==> src/rtl/mips_instr_encoder.sv <==
// Encodes abstract instruction requests into MIPS words, queued with sequential load addresses.
// Optional build macro MIPS_ENC_LI_EN compiles in the `li` pseudo-instruction (LI_LO state).
module mips_instr_encoder #(
    parameter int          DEPTH     = 4,
    parameter logic [31:0] BASE_ADDR = 32'h0000_3000
) (
    input  logic                     clk,
    input  logic                     reset,
    input  logic                     in_valid,
    output logic                     in_ready,
    input  logic [3:0]               in_kind,
    input  logic [4:0]               in_rs,
    input  logic [4:0]               in_rt,
    input  logic [4:0]               in_rd,
    input  logic [4:0]               in_shamt,
    input  logic [31:0]              in_imm,
    input  logic [25:0]              in_target,
    output logic                     out_valid,
    input  logic                     out_ready,
    output logic [31:0]              out_instr,
    output logic [31:0]              out_addr,
    output logic [$clog2(DEPTH):0]   level,
    output logic                     err
);
    localparam int AW = $clog2(DEPTH);

    typedef enum logic {IDLE, LI_LO} state_t;
    state_t state, state_nxt;

    logic [31:0]   mem_instr [DEPTH];
    logic [31:0]   mem_addr  [DEPTH];
    logic [AW-1:0] wr_ptr, rd_ptr;
    logic [AW:0]   cnt;
    logic [31:0]   addr_cnt;
    logic          full, push, pop, accept, legal;
    logic [31:0]   enc_word, push_word;

`ifdef MIPS_ENC_LI_EN
    logic          li_two;
    logic [4:0]    li_rt;
    logic [15:0]   li_lo;
`else
    logic          unused_imm_hi;
    assign unused_imm_hi = ^in_imm[31:16];
`endif

    assign full      = (cnt == (AW+1)'(DEPTH));
    assign out_valid = (cnt != '0);
    assign pop       = out_valid & out_ready;
    assign accept    = in_valid & in_ready;
    assign level     = cnt;
    // Empty FIFO shows the address the next word will get.
    assign out_instr = out_valid ? mem_instr[rd_ptr] : '0;
    assign out_addr  = out_valid ? mem_addr[rd_ptr]  : addr_cnt;

    always_comb begin
        enc_word = '0;
        legal    = 1'b1;
`ifdef MIPS_ENC_LI_EN
        li_two   = 1'b0;
`endif
        case (in_kind)
            4'd0: enc_word = {6'h00, in_rs, in_rt, in_rd, 5'd0, 6'h21};
            4'd1: enc_word = {6'h00, in_rs, in_rt, in_rd, 5'd0, 6'h23};
            4'd2: enc_word = {6'h0D, in_rs, in_rt, in_imm[15:0]};
            4'd3: enc_word = {6'h23, in_rs, in_rt, in_imm[15:0]};
            4'd4: enc_word = {6'h2B, in_rs, in_rt, in_imm[15:0]};
            4'd5: enc_word = {6'h04, in_rs, in_rt, in_imm[15:0]};
            4'd6: enc_word = {6'h0F, 5'd0, in_rt, in_imm[15:0]};
            4'd7: enc_word = {6'h03, in_target};
            4'd8: enc_word = {6'h00, in_rs, 15'd0, 6'h08};
            4'd9: enc_word = {6'h00, 5'd0, in_rt, in_rd, in_shamt, 6'h00};
`ifdef MIPS_ENC_LI_EN
            4'd10: begin
                if (in_imm[31:16] == 16'd0)
                    enc_word = {6'h0D, 5'd0, in_rt, in_imm[15:0]};
                else begin
                    enc_word = {6'h0F, 5'd0, in_rt, in_imm[31:16]};
                    li_two   = (in_imm[15:0] != 16'd0);
                end
            end
`endif
            default: legal = 1'b0;
        endcase
    end

    always_ff @(posedge clk) begin
        if (reset) state <= IDLE;
        else       state <= state_nxt;
    end

    always_comb begin
        state_nxt = state;
`ifdef MIPS_ENC_LI_EN
        case (state)
            IDLE:    if (accept && li_two) state_nxt = LI_LO;
            LI_LO:   if (!full) state_nxt = IDLE;
            default: state_nxt = IDLE;
        endcase
`else
        state_nxt = IDLE;
`endif
    end

    always_comb begin
        in_ready  = 1'b0;
        push      = 1'b0;
        push_word = enc_word;
        case (state)
            IDLE: begin
                in_ready = !reset && !full;
                push     = in_valid && !reset && !full && legal;
            end
`ifdef MIPS_ENC_LI_EN
            LI_LO: begin
                push      = !full;
                push_word = {6'h0D, li_rt, li_rt, li_lo};
            end
`endif
            default: ;
        endcase
    end

    always_ff @(posedge clk) begin
        if (push) begin
            mem_instr[wr_ptr] <= push_word;
            mem_addr[wr_ptr]  <= addr_cnt;
        end
    end

    always_ff @(posedge clk) begin
        if (reset) begin
            wr_ptr   <= '0;
            rd_ptr   <= '0;
            cnt      <= '0;
            addr_cnt <= BASE_ADDR;
            err      <= 1'b0;
        end else begin
            if (push) begin
                wr_ptr   <= wr_ptr + 1'b1;
                addr_cnt <= addr_cnt + 32'd4;
            end
            if (pop) rd_ptr <= rd_ptr + 1'b1;
            cnt <= cnt + (AW+1)'(push) - (AW+1)'(pop);
            if (accept && !legal) err <= 1'b1;
        end
    end

`ifdef MIPS_ENC_LI_EN
    always_ff @(posedge clk) begin
        if (accept && li_two) begin
            li_rt <= in_rt;
            li_lo <= in_imm[15:0];
        end
    end
`endif

endmodule

==> config.mk <==
export PLATFORM = asap7
export DESIGN_NAME = mips_instr_encoder
export DESIGN_NICKNAME = d
export VERILOG_FILES = /design/src/rtl/mips_instr_encoder.sv
export SDC_FILE = /design/constraint.sdc
export NUM_CORES = 1
export LEC_CHECK = 0
export ABC_CLOCK_PERIOD_IN_PS = 239
export BUFFER_PORTS_ARGS = -buffer_cell BUFx4_ASAP7_75t_R
export CORE_MARGIN = 3
export CORE_UTILIZATION = 45
export CORNER = BC
export CTS_BUF_LIST = BUFx8_ASAP7_75t_R
export CTS_CLUSTER_SIZE = 28
export DETAILED_ROUTE_END_ITERATION = 8
export PLACE_DENSITY = 0.79
export SLEW_MARGIN = 5
export SYNTH_ARGS = -nofsm -noshare
export SYNTH_HDL_FRONTEND = slang
export SYNTH_SLANG_ARGS = --single-unit
==> constraint.sdc <==
# times in ps, capacitances in fF
create_clock -name clk -period 239 [get_ports clk]
set_input_delay 23.9 -clock clk [delete_from_list [all_inputs] [get_ports clk]]
set_output_delay 23.9 -clock clk [all_outputs]
set_load 2 [all_outputs]
==> results.sh <==
export IMPL_cts_tree="done"
export IMPL_fin_util_pct=54.4
export IMPL_use_m3_pct=14.9
export IMPL_async_flop_share_pct=0
export IMPL_cp_arrival_ps=252
export IMPL_ys_ff_latch=284
export IMPL_critPathBufInv=4
export IMPL_start_util_pct=45.9
export IMPL_cpPeakStageDelay_ps=58
export IMPL_irDropWorstVdd_mv=13.8
export IMPL_final_max_slew_viol_count=0
export IMPL_syn_area_per_cell_um2=0.128
export IMPL_r2r_slack_ps=6
export IMPL_dpl_cell_count=1852
export IMPL_cts_buffer_depth=3
export IMPL_cp_end_kind="output port"
export IMPL_die_h_um=27.5
export IMPL_clock_skew_final_ps=5.10
export IMPL_worstSkewPairLatency_ps=66
export IMPL_use_m4_pct=2.66
export IMPL_netlist_top_cells_area="DFFHQNx1 (40%), NAND2x1 (9.2%), OA21x2 (9.1%)"
export IMPL_dpl_hpwl_um=3260
export IMPL_finalSetupViolCount=61
export IMPL_drt_total_wl_um=5140
export IMPL_violations="negative setup slack"
export IMPL_grt_pass1_wl_um=7600
export IMPL_crit_family="buffers and inverters"
export IMPL_hp_class="input port to flip-flop"
export IMPL_root_buffer="BUFx8"
export IMPL_synth_distinct_cells=38
export IMPL_drive_gt1_share_pct=48.1
export IMPL_synth_area_leader_cell="DFFHQNx1"
export IMPL_syn2layout_area_growth_pct=18.5
export IMPL_p_leak_uw=0.183
export IMPL_yosysTopAreaCellShare_pct=39.9
export IMPL_firstDrtPassIters=4
export IMPL_seq_area_frac_synth_pct=39.9
export IMPL_pin_count=156
export IMPL_period_share_pct=115
export IMPL_period_minus_slack_ps=276
export IMPL_num_rows=78
export IMPL_worst_pin_slew_ps=109
export IMPL_crit_chain="BUFx6f, BUFx12f, OA211x2, INVx1, OA211x2, AOI21x1, BUFx4f"
export IMPL_port_buffers=136
export IMPL_rsz0062_at_grt="true"
export IMPL_nets=1899
export IMPL_clk_pin_slew_ps=14
export IMPL_worstPathMaxFanout=16
export IMPL_start_kind="flip-flop"
export IMPL_htree_levels=1
export IMPL_worstSetupPathType="flip-flop to output port"
export IMPL_cp_required_ps=215
export IMPL_slowest_stage="DFFHQNx3"
export IMPL_gp_congestion=0.563
export IMPL_vias=15400
export IMPL_powerDensity_nw_per_um2=35400
export IMPL_synth_cells=1623
export IMPL_dieArea_um2=754
export IMPL_yosys_warnings=1
export IMPL_antenna_cells=0
export IMPL_grt_pass1_vias=13800
export IMPL_tns_ps=-1779
export IMPL_drtAntennaViolNets=0
export IMPL_numCtsBuffers=31
export IMPL_fin_ws_ps=-36.9
export IMPL_wl_m2_um=1960
export IMPL_hold_violations=0
export IMPL_grt_usage_pct=7.62
export IMPL_clock_sinks=284
export IMPL_grt_max_degree=38
export IMPL_synth_most_common_cell="DFFHQNx1"
export IMPL_max_freq_ghz=3.62
export IMPL_viasPerCell=7.71
export IMPL_synthTopCellsByCount="DFFHQNx1 (284), NAND2x1 (218), OA21x2 (184)"
export IMPL_wl_m3_um=2370
export IMPL_wl_m4_um=703
export IMPL_crit_top_cell="OA211x2"
export IMPL_synth_area_um2=207
export IMPL_drtIter0Drc=275
export IMPL_fin_total_pwr_uw=8700
export IMPL_drv_cap=0
export IMPL_grt_overflow_total=0
export IMPL_m2_usage_pct=18.2
export IMPL_wl_per_cell_um=2.58
export IMPL_synthFlopType="DFFHQNx1"
export IMPL_slew_headroom_pct=66.1
export IMPL_coreArea_um2=451
export IMPL_grt_busiest_layer="M2"
export IMPL_instances_no_fill=1993
export IMPL_run_status="finished with violations"
export IMPL_dieWidth_um=27.5
export IMPL_drc=0
==> cell usage in the layout (no fill, tap or decap), types with 4 or more instances in the layout <==
master	instances
AND2x2	132
AND3x1	19
AND4x1	7
AO21x1	58
AO222x2	10
AO32x1	12
AOI21x1	114
BUFx12f	25
BUFx2	38
BUFx3	61
BUFx4	79
BUFx4f	34
BUFx6f	60
BUFx8	38
DFFHQNx1	280
INVx1	158
INVx2	4
NAND2x1	201
NAND2x2	17
NOR2x1	24
OA211x2	123
OA21x2	184
OAI21x1	15
OR2x2	43
OR3x1	20
OR4x1	21
OR5x1	5
XNOR2x2	7
XOR2x2	7
==> power breakdown <==
part           switching [uW]  internal, uW
Combinational            1720          2510
Sequential                371          2720
Clock                     644           734
==> per-stage QoR <==
step | setup WS (ps) | hold WS (ps) | cell area [um^2]
after floorplan | -6.56 | 34.0 | 207
after global placement | 12.2 | 34.7 | 223
after detailed placement | 13.9 | 35.0 | 223
after CTS | -33.4 | 0.0102 | 241
after global routing | -43.0 | -0.859 | 246
final | -36.9 | 1.17 | 246
==> sequential cells by signal, summed over array words and instances (netlist names), named ones only <==
register and flops:
addr_cnt 30, err 1, level 3, mem_addr 120, mem_instr 124, rd_ptr 2, wr_ptr 2
==> final timing paths <==
check	startpoint	endpoint	depth (start not counted)
max reg2reg	level[0]	mem_instr[0][29]	7
max	flip-flop	out_addr[8]	7
min	in_rd[1]	mem_instr[1][12]	3
min reg2reg	mem_instr[2][29]	mem_instr[2][29]	1
==> what timing repair did <==
action,4_1_cts,5_1_grt
gates resized for setup,161,53
hold buffers,34,3
pin swaps,9,8
gates cloned,15,15
endpoints found under the hold margin,57,4
setup buffers,11,5
endpoints found under the setup margin,62,62
==> layer usage <==
layer | share of wire (%) | vias up
M2 | 38 | 8463
M7 | 0 | -
M5 | 2.1 | 0
M1 | - | 5806
M3 | 46 | 995
M4 | 14 | 94
M6 | 0 | 0
==> cell type report <==
class                   count  area, um^2
fillers                  2113         206
multi-input cells        1044         107
flip-flops and latches    284        82.9
repair buffers            303        37.5
clock buffers              38        6.65
inverters                 145        6.47
well taps                 156        4.55
clock inverters            20       0.933
tie cells                   3       0.131
==> tightest hold or removal path, delay by kind of cell <==
family | cells | cell delay (ps)
compound gates | 2 | 40
buf+inv | 1 | 16
==> logic make-up (layout without fill, tap and decap cells) <==
logic type,Yosys count,after routing,synth area share [%]
fa+ha+maj,1,1,0.0984
simple gates,500,500,21.6
other cells,1,3,0.0211
compound gates,526,526,28.0
xor+xnor,17,17,1.34
buf+inv,294,506,9.08
flops,284,284,39.9
Power figures use the tool's default switching activity.
